`config.mk`:
```
export PLATFORM = asap7
export DESIGN_NAME = sdram_pattern_tester
export DESIGN_NICKNAME = d
export VERILOG_FILES = /design/src/rtl/sdram_pattern_tester.sv
export SDC_FILE = /design/constraint.sdc
export NUM_CORES = 1
export LEC_CHECK = 0
export ABC_AREA = 0
export BUFFER_PORTS_ARGS = -buffer_cell BUFx2_ASAP7_75t_R
export CORE_MARGIN = 1
export CORE_UTILIZATION = 64
export CORNER = BC
export DETAILED_ROUTE_END_ITERATION = 7
export PLACE_DENSITY = 0.88
export SLEW_MARGIN = 20
export SYNTH_ARGS = -nofsm -noshare
export SYNTH_HDL_FRONTEND = slang
export SYNTH_SLANG_ARGS = --single-unit
```
`constraint.sdc`:
```
# times in ps, capacitances in fF
create_clock -name activeClock -period 991 [get_ports activeClock]
set_clock_uncertainty 20 [all_clocks]
set_input_delay 99.1 -clock activeClock [delete_from_list [all_inputs] [get_ports activeClock]]
set_output_delay 99.1 -clock activeClock [all_outputs]
set_load 0.5 [all_outputs]
```
`src/rtl/sdram_pattern_tester.sv`:
```
// Drives the Max10 SDRAM controller request port: writes an LFSR pattern over an
// address window, reads it back, and reports mismatches and handshake timeouts.
module sdram_pattern_tester #(
    parameter logic [24:0] ADDR_START = 25'd0,
    parameter logic [24:0] ADDR_COUNT = 25'd1024,
    parameter logic [15:0] SEED       = 16'hACE1,
    parameter logic [15:0] TIMEOUT    = 16'd1023
) (
    input  logic        activeClock,
    input  logic        reset_n,
    input  logic        start,
    output logic [24:0] sdram_address,
    output logic [15:0] sdram_inputData,
    output logic        sdram_isWriting,
    output logic        sdram_inputValid,
    input  logic [15:0] sdram_outputData,
    input  logic        sdram_outputValid,
    input  logic        sdram_isBusy,
    input  logic        sdram_recievedCommand,
    output logic        busy,
    output logic        done,
    output logic        pass,
    output logic        timedOut,
    output logic [15:0] errorCount,
    output logic [24:0] firstErrorAddress,
    output logic [15:0] firstErrorExpected,
    output logic [15:0] firstErrorActual
);

    typedef enum logic [2:0] {IDLE, WR_ISSUE, WR_WAIT, RD_ISSUE, RD_WAIT, DONE} state_t;

    state_t      state, stateNext;
    logic [24:0] index, indexNext, indexInc;
    logic [15:0] lfsr, lfsrNext, lfsrStep;
    logic [15:0] timer, timerNext;
    logic [24:0] addressNext;
    logic [15:0] inputDataNext;
    logic        isWritingNext, inputValidNext;
    logic        busyNext, doneNext, passNext, timedOutNext;
    logic [15:0] errorCountNext;
    logic [24:0] firstErrorAddressNext;
    logic [15:0] firstErrorExpectedNext, firstErrorActualNext;
    logic        lastWord, timerExpired, issueNext;

    // Galois form of x^16+x^14+x^13+x^11+1, shifting right.
    assign lfsrStep     = (lfsr >> 1) ^ (lfsr[0] ? 16'hB400 : 16'h0000);
    assign indexInc     = index + 25'd1;
    assign lastWord     = (indexInc == ADDR_COUNT);
    assign timerExpired = ((timer + 16'd1) == TIMEOUT);

    always_ff @(posedge activeClock or negedge reset_n) begin
        if (!reset_n) begin
            state              <= IDLE;
            index              <= '0;
            lfsr               <= SEED;
            timer              <= '0;
            sdram_address      <= '0;
            sdram_inputData    <= '0;
            sdram_isWriting    <= 1'b0;
            sdram_inputValid   <= 1'b0;
            busy               <= 1'b0;
            done               <= 1'b0;
            pass               <= 1'b0;
            timedOut           <= 1'b0;
            errorCount         <= '0;
            firstErrorAddress  <= '0;
            firstErrorExpected <= '0;
            firstErrorActual   <= '0;
        end else begin
            state              <= stateNext;
            index              <= indexNext;
            lfsr               <= lfsrNext;
            timer              <= timerNext;
            sdram_address      <= addressNext;
            sdram_inputData    <= inputDataNext;
            sdram_isWriting    <= isWritingNext;
            sdram_inputValid   <= inputValidNext;
            busy               <= busyNext;
            done               <= doneNext;
            pass               <= passNext;
            timedOut           <= timedOutNext;
            errorCount         <= errorCountNext;
            firstErrorAddress  <= firstErrorAddressNext;
            firstErrorExpected <= firstErrorExpectedNext;
            firstErrorActual   <= firstErrorActualNext;
        end
    end

    always_comb begin
        stateNext              = state;
        indexNext              = index;
        lfsrNext               = lfsr;
        timerNext              = timer;
        addressNext            = sdram_address;
        busyNext               = busy;
        doneNext               = done;
        passNext               = pass;
        timedOutNext           = timedOut;
        errorCountNext         = errorCount;
        firstErrorAddressNext  = firstErrorAddress;
        firstErrorExpectedNext = firstErrorExpected;
        firstErrorActualNext   = firstErrorActual;

        case (state)
            IDLE, DONE: begin
                if (start) begin
                    errorCountNext         = '0;
                    firstErrorAddressNext  = '0;
                    firstErrorExpectedNext = '0;
                    firstErrorActualNext   = '0;
                    timedOutNext           = 1'b0;
                    doneNext               = 1'b0;
                    passNext               = 1'b0;
                    busyNext               = 1'b1;
                    indexNext              = '0;
                    lfsrNext               = SEED;
                    stateNext              = WR_ISSUE;
                end
            end
            WR_ISSUE, RD_ISSUE: begin
                if (timerExpired) begin
                    timedOutNext = 1'b1;
                    stateNext    = DONE;
                end else if (sdram_recievedCommand) begin
                    stateNext = (state == WR_ISSUE) ? WR_WAIT : RD_WAIT;
                end else begin
                    timerNext = timer + 16'd1;
                end
            end
            WR_WAIT: begin
                if (timerExpired) begin
                    timedOutNext = 1'b1;
                    stateNext    = DONE;
                end else if (!sdram_isBusy) begin
                    if (lastWord) begin
                        indexNext = '0;
                        lfsrNext  = SEED;
                        stateNext = RD_ISSUE;
                    end else begin
                        indexNext = indexInc;
                        lfsrNext  = lfsrStep;
                        stateNext = WR_ISSUE;
                    end
                end else begin
                    timerNext = timer + 16'd1;
                end
            end
            RD_WAIT: begin
                // Data arriving on the same cycle as the timeout is still scored.
                if (sdram_outputValid) begin
                    if (sdram_outputData != lfsr) begin
                        if (errorCount == 16'h0000) begin
                            firstErrorAddressNext  = sdram_address;
                            firstErrorExpectedNext = lfsr;
                            firstErrorActualNext   = sdram_outputData;
                        end
                        if (errorCount != 16'hFFFF) begin
                            errorCountNext = errorCount + 16'd1;
                        end
                    end
                    indexNext = indexInc;
                    lfsrNext  = lfsrStep;
                    stateNext = lastWord ? DONE : RD_ISSUE;
                end
                if (timerExpired) begin
                    timedOutNext = 1'b1;
                    stateNext    = DONE;
                end else if (!sdram_outputValid) begin
                    timerNext = timer + 16'd1;
                end
            end
            default: stateNext = IDLE;
        endcase

        if (stateNext != state) begin
            timerNext = '0;
        end

        if (stateNext == DONE && state != DONE) begin
            busyNext = 1'b0;
            doneNext = 1'b1;
            passNext = (errorCountNext == 16'h0000) && !timedOutNext;
        end

        // Request fields are loaded on entry to an issue state and held until acknowledged.
        issueNext      = (stateNext == WR_ISSUE) || (stateNext == RD_ISSUE);
        inputValidNext = issueNext;
        isWritingNext  = (stateNext == WR_ISSUE);
        inputDataNext  = (stateNext == WR_ISSUE) ? lfsrNext : 16'h0000;
        if (issueNext && stateNext != state) begin
            addressNext = ADDR_START + indexNext;
        end
    end

endmodule

```
==> impl_metrics.xml, run 1 <==
<?xml version="1.0" encoding="UTF-8"?>
<metrics>
  <group name="global_route">
    <metric name="grt.m2_usage" unit="">0.301</metric>
    <metric name="gr-max-usage-layer" unit="">M2</metric>
    <metric name="via_count_of_the_first_global_routing_pass" unit="">9616</metric>
    <metric name="gr-usage-all-layers" unit="">0.125</metric>
    <metric name="groute.layer.m3.usage" unit="">0.258</metric>
    <metric name="grt_start_max_net_pins" unit="">114</metric>
    <metric name="grt.overflow.total" unit="">0</metric>
    <metric name="first_pass_grt_wire_length" unit="µm">4870</metric>
    <metric name="grt_util_m4" unit="">0.0287</metric>
  </group>
  <group name="power">
    <metric name="power_density" unit="nW/µm²">7260</metric>
    <metric name="vdd.ir_drop.worst" unit="V">0.00269</metric>
    <metric name="total_leakage_power" unit="µW">0.0822</metric>
  </group>
  <group name="place">
    <metric name="routabilityCongestion" unit="">0.577</metric>
    <metric name="place.detailed.hpwl" unit="µm">2140</metric>
    <metric name="post-place-cells" unit="">1399</metric>
    <metric name="placement.io_buffers" unit="">141</metric>
  </group>
  <group name="synth">
    <metric name="synth-async-reset-ratio" unit="">1.00</metric>
    <metric name="yosys.area_share.simple" unit="">0.207</metric>
    <metric name="synth_ff_type" unit="">DFFASRHQNx1_ASAP7_75t_R</metric>
    <metric name="syn_inst" unit="">1032</metric>
    <metric name="synth_xor_area_frac" unit="">0.0273</metric>
    <metric name="synth_fa_ha_area_frac" unit="">0</metric>
    <metric name="seq_total_area_yosys" unit="">0.465</metric>
    <metric name="synth-compound-area-share" unit="">0.212</metric>
    <metric name="postSynthRegisterBits" unit="">180</metric>
    <metric name="total_number_of_yosys_warnings" unit="">1</metric>
    <metric name="syn_area" unit="µm²">147</metric>
    <metric name="synth_comb_area_leader" unit="">compound AO/OA/AOI/OAI gates</metric>
    <metric name="syn_area_per_cell" unit="µm²">0.142</metric>
    <metric name="netlist-cell-type-count" unit="">49</metric>
  </group>
  <group name="floorplan">
    <metric name="core.rowCount" unit="">55</metric>
    <metric name="ios" unit="">142</metric>
    <metric name="dieHeight" unit="µm">17.1</metric>
    <metric name="die_area" unit="µm²">294</metric>
    <metric name="die_x" unit="µm">17.1</metric>
    <metric name="initial_core_util" unit="">0.656</metric>
    <metric name="floorplan.core_area" unit="µm²">224</metric>
  </group>
  <group name="hold_path">
    <metric name="hold_wc_startpoint" unit="">busy$_DFFE_PN0P_</metric>
    <metric name="min_path_type" unit="">reg -&gt; reg</metric>
  </group>
  <group name="setup_path">
    <metric name="cp_data_arrival_time" unit="ps">461</metric>
    <metric name="cp_data_required_time" unit="ps">1021</metric>
    <metric name="reg2reg_from" unit="">timer[0]$_DFFE_PN0P_</metric>
    <metric name="worst_setup_path_start_kind" unit="">register</metric>
    <metric name="setup.worst_path.class" unit="">reg -&gt; reg</metric>
    <metric name="endpoint_kind" unit="">register</metric>
    <metric name="critical_path.max_fanout" unit="">19</metric>
    <metric name="worst_setup_path_startpoint" unit="">timer[0]$_DFFE_PN0P_</metric>
  </group>
  <group name="route">
    <metric name="via_count" unit="">11000</metric>
    <metric name="detailedRoute.firstIterationViolations" unit="">379</metric>
    <metric name="post-route-drc-count" unit="">0</metric>
    <metric name="route.detailed.wl_per_inst" unit="µm">2.15</metric>
    <metric name="wl_m4" unit="µm">432</metric>
    <metric name="wl_m3" unit="µm">1570</metric>
    <metric name="wl_m2" unit="µm">998</metric>
    <metric name="via_per_inst" unit="">7.71</metric>
    <metric name="ant_nets" unit="">0</metric>
    <metric name="firstDrtPassIters" unit="">4</metric>
    <metric name="detail_route.wirelength" unit="µm">3080</metric>
  </group>
  <group name="clocking">
    <metric name="ctsHoldBuffers" unit="">0</metric>
    <metric name="clkLatencyLatePin" unit="ps">66</metric>
    <metric name="postCtsSetupRepairBufs" unit="">0</metric>
    <metric name="cts_resized" unit="">0</metric>
    <metric name="clk_root_buffer_cell" unit="">BUFx4_ASAP7_75t_R</metric>
    <metric name="clkTransAtPathRegs" unit="ps">14</metric>
    <metric name="max-clock-path-buffers" unit="">2</metric>
    <metric name="tritoncts_num_sinks" unit="">180</metric>
    <metric name="tritoncts" unit="">built</metric>
    <metric name="clock_tree.htree_level_count" unit="">4</metric>
    <metric name="cts_buf_count" unit="">17</metric>
  </group>
  <group name="final_layout">
    <metric name="number_of_filler_cells_placed_in_the_layout" unit="">1053</metric>
    <metric name="post_route_cells_drive_above_1_share" unit="">0.263</metric>
    <metric name="nNetsFinal" unit="">1330</metric>
    <metric name="layoutNonFillerInstCount" unit="">1431</metric>
    <metric name="area_growth_syn_to_layout" unit="%">15.9</metric>
    <metric name="antenna_cells" unit="">0</metric>
  </group>
  <group name="sta">
    <metric name="slew_violations" unit="">0</metric>
    <metric name="hold_slack" unit="ps">20.4</metric>
    <metric name="fin_setup_tns" unit="ps">0</metric>
    <metric name="fmax" unit="MHz">2320</metric>
    <metric name="hold_viol" unit="">0</metric>
    <metric name="maxSlewHeadroom" unit="">0.269</metric>
    <metric name="worst_slew_pin_slew" unit="ps">234</metric>
    <metric name="setup_repair_after_global_routing_missed_its_margin" unit="">false</metric>
    <metric name="min_period" unit="ps">431</metric>
    <metric name="final_min_period_over_clock_period" unit="">0.435</metric>
    <metric name="timing.final.setup_violations" unit="">0</metric>
  </group>
  <group name="outcome">
    <metric name="outcome" unit="">completed</metric>
  </group>
  <group name="job">
    <metric name="max-cap-violations" unit="">0</metric>
  </group>
</metrics>
==> through the flow <==
step / utilization / worst slack (ps) / area [µm²] / power (µW)
2_1_floorplan: - / 607 / 155 / 891
3_3_place_gp: 0.728 / 576 / 163 / 986
3_5_place_dp: 0.728 / 572 / 163 / 996
4_1_cts: 0.760 / 567 / 170 / 1230
5_1_grt: 0.760 / 548 / 170 / 1270
6_report: 0.760 / 560 / 170 / 1230
==> worst max-delay path: stages, from the launching register on <==
cell and delay [ps]:
DFFASRHQNx1_ASAP7_75t_R 56, OR5x1_ASAP7_75t_R 58, NOR3x1_ASAP7_75t_R 34, AO21x1_ASAP7_75t_R 26, AND3x1_ASAP7_75t_R 46, NOR2x1_ASAP7_75t_R 63
OAI21x1_ASAP7_75t_R 49, AO21x1_ASAP7_75t_R 22, OA21x2_ASAP7_75t_R 18, OA21x2_ASAP7_75t_R 16
==> state kept, by name (all words and copies together), names as in the netlist <==
| signal | flops |
|---|---|
| sdram_inputValid | 1 |
| state | 3 |
| sdram_address | 25 |
| errorCount | 16 |
| lfsr | 16 |
| timer | 16 |
| firstErrorAddress | 25 |
| index | 25 |
| sdram_isWriting | 1 |
| firstErrorExpected | 16 |
| firstErrorActual | 16 |
| pass | 1 |
| sdram_inputData | 16 |
| busy | 1 |
| timedOut | 1 |
| done | 1 |
==> area by class of cell <==
| type | instances | area (µm²) | share of cell area |
|---|---|---|---|
| Sequential cell | 180 | 68.2 | 0.401 |
| Multi-Input combinational cell | 612 | 65.5 | 0.385 |
| Timing Repair Buffer | 145 | 10.7 | 0.0627 |
| Tie cell | 180 | 7.87 | 0.0463 |
| Inverter | 172 | 7.52 | 0.0443 |
| Clock inverter | 15 | 3.62 | 0.0213 |
| Clock buffer | 17 | 3.37 | 0.0198 |
| Tap cell | 110 | 3.21 | 0.0189 |
==> kinds of logic after synthesis <==
kind of cell | after synthesis
AOI/OAI and AO/OA | 270
DFF | 180
xor gates and xnor gates | 25
other | 1
and+or+nand+nor | 317
buffers and inverters | 239
==> per-layer routing <==
layer,vias to the layer above,part of all wire
M1,3909,-
M7,-,0
M5,0,0.024
M2,5964,0.32
M6,0,0
M3,1037,0.51
M4,126,0.14
==> worst paths after layout <==
check	to	slack, ps	cells past startpoint
min in group asynchronous	firstErrorAddress[11]$_DFFE_PN0P_	44	1
min reg2reg	busy$_DFFE_PN0P_	20	1
max reg2reg	sdram_address[17]$_DFFE_PN0P_	560	9
max in group asynchronous	lfsr[15]$_DFF_PN1_	737	2
min	busy$_DFFE_PN0P_	20	1
max	sdram_address[17]$_DFFE_PN0P_	560	9
==> cell usage in the layout (no fill, tap or decap), types with 17 or more instances in the layout <==
cell type,instances
OAI21x1_ASAP7_75t_R,31
OA21x2_ASAP7_75t_R,53
INVx1_ASAP7_75t_R,172
NOR2x1_ASAP7_75t_R,25
AO21x1_ASAP7_75t_R,93
BUFx2_ASAP7_75t_R,140
OR2x2_ASAP7_75t_R,17
NAND2x1_ASAP7_75t_R,43
AND3x1_ASAP7_75t_R,77
OR3x1_ASAP7_75t_R,52
AND4x1_ASAP7_75t_R,19
OAI22x1_ASAP7_75t_R,18
DFFASRHQNx1_ASAP7_75t_R,180
TIEHIx1_ASAP7_75t_R,180
AND2x2_ASAP7_75t_R,26
==> Yosys cell counts (all sizes together) (8+ instances only) <==
master	count	area (µm²)
AND2	26	2.27
NOR2	26	2.33
NAND2	43	3.76
OR2	19	1.72
OA21	53	5.41
XOR2	15	2.41
OAI21	31	3.62
OR3	57	5.12
OA22	12	1.75
BUF	67	5.41
AO21	93	8.14
INV	172	7.52
DFFASRHQN	180	68.2
AND3	79	7.14
XNOR2	10	1.60
AOI21	8	0.933
OR5	9	1.06
OAI22	18	2.62
OR4	16	1.65
NOR3	11	1.76
AND5	9	1.22
OA211	9	1.05
AO221	14	2.04
AND4	20	2.06
==> power by group <==
group	leakage, µW	total (µW)	internal [µW]	switching, µW
Clock	0.00475	237	111	127
Combinational	0.0584	587	283	303
Sequential	0.0191	410	341	69.7
(Power assumes the default switching activity.)
==> inputs of run 2 (changes only) <==
--- a/config.mk
+++ b/config.mk
@@ -8,10 +8,10 @@
 export ABC_AREA = 0
 export BUFFER_PORTS_ARGS = -buffer_cell BUFx2_ASAP7_75t_R
 export CORE_MARGIN = 1
-export CORE_UTILIZATION = 64
+export CORE_UTILIZATION = 59
 export CORNER = BC
 export DETAILED_ROUTE_END_ITERATION = 7
-export PLACE_DENSITY = 0.88
+export PLACE_DENSITY = 0.82
 export SLEW_MARGIN = 20
 export SYNTH_ARGS = -nofsm -noshare
 export SYNTH_HDL_FRONTEND = slang
==> constraint.sdc (replaced) <==
# times in ps, capacitances in fF
create_clock -name activeClock -period 424 [get_ports activeClock]
set_clock_uncertainty 20 [all_clocks]
set_input_delay 42.4 -clock activeClock [delete_from_list [all_inputs] [get_ports activeClock]]
set_output_delay 42.4 -clock activeClock [all_outputs]
set_load 0.5 [all_outputs]
==> run 2 against run 1 <==
Fmax rose by 2.1%. Register-to-register slack got worse by 560 ps. Cell area rose by 3.0%. Wire length rose by 5.2%. Sequential power rose by 130%. Critical path depth rose by 1. Worst setup slack got worse by 560 ps. Sequential cell count did not move. Clock-buffer cell count rose by 2.
==> impl_metrics.xml, run 2 (same netlist as run 1, synthesis figures left out) <==
<?xml version="1.0" encoding="UTF-8"?>
<metrics>
  <group name="route">
    <metric name="route.detailed.wl_per_inst" unit="µm">2.16</metric>
    <metric name="detail_route.wirelength" unit="µm">3240</metric>
    <metric name="post-route-drc-count" unit="">0</metric>
    <metric name="via_count" unit="">11300</metric>
    <metric name="detailedRoute.firstIterationViolations" unit="">397</metric>
    <metric name="firstDrtPassIters" unit="">6</metric>
    <metric name="ant_nets" unit="">0</metric>
    <metric name="via_per_inst" unit="">7.54</metric>
  </group>
  <group name="clocking">
    <metric name="cts_resized" unit="">0</metric>
    <metric name="tritoncts_num_sinks" unit="">180</metric>
    <metric name="max-clock-path-buffers" unit="">2</metric>
    <metric name="tritoncts" unit="">built</metric>
    <metric name="cts_buf_count" unit="">17</metric>
    <metric name="clkLatencyLatePin" unit="ps">66</metric>
    <metric name="clock_tree.htree_level_count" unit="">4</metric>
    <metric name="clk_root_buffer_cell" unit="">BUFx4_ASAP7_75t_R</metric>
    <metric name="postCtsSetupRepairBufs" unit="">0</metric>
    <metric name="clkTransAtPathRegs" unit="ps">15</metric>
  </group>
  <group name="final_layout">
    <metric name="layout_commonest_cell" unit="">BUFx2_ASAP7_75t_R</metric>
    <metric name="post_route_cells_drive_above_1_share" unit="">0.297</metric>
    <metric name="number_of_filler_cells_placed_in_the_layout" unit="">1179</metric>
    <metric name="area_growth_syn_to_layout" unit="%">19.3</metric>
    <metric name="nNetsFinal" unit="">1395</metric>
    <metric name="mostFrequentLayoutCells" unit="">BUFx2_ASAP7_75t_R (192), DFFASRHQNx1_ASAP7_75t_R (180), TIEHIx1_ASAP7_75t_R (180)</metric>
    <metric name="reg.largest.list" unit="">firstErrorAddress: 25 flops, index: 25 flops, sdram_address: 25 flops</metric>
    <metric name="antenna_cells" unit="">0</metric>
  </group>
  <group name="global_route">
    <metric name="grt_start_max_net_pins" unit="">100</metric>
    <metric name="first_pass_grt_wire_length" unit="µm">5120</metric>
    <metric name="grt.overflow.total" unit="">0</metric>
    <metric name="via_count_of_the_first_global_routing_pass" unit="">10100</metric>
    <metric name="gr-usage-all-layers" unit="">0.122</metric>
  </group>
  <group name="place">
    <metric name="routabilityCongestion" unit="">0.599</metric>
    <metric name="placement.io_buffers" unit="">141</metric>
    <metric name="place.detailed.hpwl" unit="µm">2220</metric>
  </group>
  <group name="floorplan">
    <metric name="core.rowCount" unit="">58</metric>
    <metric name="dieHeight" unit="µm">17.8</metric>
    <metric name="die_x" unit="µm">17.8</metric>
    <metric name="initial_core_util" unit="">0.596</metric>
    <metric name="ios" unit="">142</metric>
    <metric name="floorplan.core_area" unit="µm²">246</metric>
    <metric name="die_area" unit="µm²">316</metric>
  </group>
  <group name="setup_path">
    <metric name="rr_worst_depth" unit="">10</metric>
    <metric name="cp_data_arrival_time" unit="ps">452</metric>
    <metric name="worst_setup_path_start_kind" unit="">register</metric>
    <metric name="endpoint_kind" unit="">register</metric>
    <metric name="setup.worst_path.class" unit="">reg -&gt; reg</metric>
    <metric name="cp_data_required_time" unit="ps">454</metric>
    <metric name="critical_path.max_fanout" unit="">50</metric>
  </group>
  <group name="outcome">
    <metric name="outcome" unit="">completed</metric>
  </group>
  <group name="power">
    <metric name="power.clock.fraction" unit="">0.188</metric>
    <metric name="netSwitchingPower" unit="µW">1170</metric>
    <metric name="internal_power" unit="µW">1780</metric>
    <metric name="report.power.total" unit="µW">2950</metric>
    <metric name="vdd.ir_drop.worst" unit="V">0.00638</metric>
    <metric name="part_of_the_total_power_dissipated_in_sequential_elements" unit="">0.319</metric>
    <metric name="switching_share" unit="">0.396</metric>
    <metric name="total_leakage_power" unit="µW">0.0866</metric>
    <metric name="power_density" unit="nW/µm²">16900</metric>
    <metric name="comb_pwr_share" unit="">0.493</metric>
  </group>
  <group name="sta">
    <metric name="fin_setup_tns" unit="ps">0</metric>
    <metric name="min_period" unit="ps">422</metric>
    <metric name="setup_repair_after_global_routing_missed_its_margin" unit="">false</metric>
    <metric name="final_min_period_over_clock_period" unit="">0.995</metric>
    <metric name="maxSlewHeadroom" unit="">0.249</metric>
    <metric name="worst_slew_pin_slew" unit="ps">240</metric>
    <metric name="hold_viol" unit="">0</metric>
    <metric name="hold_slack" unit="ps">0.295</metric>
    <metric name="fmax" unit="MHz">2370</metric>
    <metric name="slew_violations" unit="">0</metric>
    <metric name="timing.final.setup_violations" unit="">0</metric>
  </group>
  <group name="hold_path">
    <metric name="min_path_type" unit="">in -&gt; async</metric>
  </group>
  <group name="job">
    <metric name="max-cap-violations" unit="">0</metric>
  </group>
</metrics>
==> run 2: cell types whose count changed in the layout (fill, tap and decap cells not counted), sizes merged <==
cell,previous run,this run
CKINVDC,9,6
BUF,162,229
INV,178,179
==> run 2: worst paths after layout <==
path                                      startpoint  slack [ps]                               to
worst max-delay path            timer[3]$_DFFE_PN0P_           2    sdram_address[19]$_DFFE_PN0P_
max in group asynchronous                    reset_n         263              index[16]$_DFF_PN0_
worst max register to register  timer[3]$_DFFE_PN0P_           2    sdram_address[19]$_DFFE_PN0P_
min in group activeClock                       start           4          errorCount[8]$_DFF_PN0_
worst min-delay path                         reset_n         0.3  firstErrorActual[9]$_DFFE_PN0P_
worst min register to register      busy$_DFFE_PN0P_          21                 busy$_DFFE_PN0P_
==> run 2: repair_timing <==
action | in CTS | in global routing
setup endpoints to repair | 0 | 0
endpoints found under the hold margin | 76 | 0
hold buffers | 52 | 0
==> run 2: routing by layer <==
metal / vias up / GRT usage / wire length (µm)
M7: - / 0 / 0
M4: 111 / 0.0272 / 415
M3: 990 / 0.253 / 1660
M2: 6178 / 0.295 / 1090
M1: 4039 / - / -
M5: 0 / 0.0247 / 73
M6: 0 / 0 / 0
==> run 2: stage by stage <==
step / std cells / utilization / setup slack (ps) / instance area (µm²)
floorplan: 1211 / - / 40.3 / 155
global placement: 1418 / 0.670 / 37.8 / 165
detailed placement: 1418 / 0.670 / 34.5 / 165
CTS: 1502 / 0.711 / 29.1 / 175
global route: 1502 / 0.711 / 16.2 / 175
finish: 1502 / 0.711 / 1.95 / 175
==> run 2: power groups by stage <==
stage	registers, µW	clock network, µW	logic, µW
floorplan	920	0	1160
global placement	950	0	1380
detailed placement	953	0	1400
CTS	941	557	1440
global route	951	578	1520
finish	941	556	1460
==> run 2: final cells by class <==
cell class / instances / area (µm²) / area share
sequential: 180 / 68.2 / 0.390
multi-input combinational: 612 / 65.5 / 0.374
timing repair buffer: 210 / 16.1 / 0.0920
tie: 180 / 7.87 / 0.0450
inverter: 172 / 7.52 / 0.0430
clock buffer: 19 / 3.72 / 0.0212
tap: 116 / 3.38 / 0.0193
clock inverter: 13 / 2.73 / 0.0156
==> run 2: worst max-delay path, cell delays in order, from the launching register on <==
cell,delay [ps]
DFFASRHQNx1_ASAP7_75t_R,52
OR5x1_ASAP7_75t_R,56
OR3x2_ASAP7_75t_R,41
AO21x1_ASAP7_75t_R,27
AND4x1_ASAP7_75t_R,16
OR4x1_ASAP7_75t_R,26
AO33x2_ASAP7_75t_R,37
OR4x1_ASAP7_75t_R,30
BUFx6f_ASAP7_75t_R,19
NAND2x1_ASAP7_75t_R,22
OA21x2_ASAP7_75t_R,18
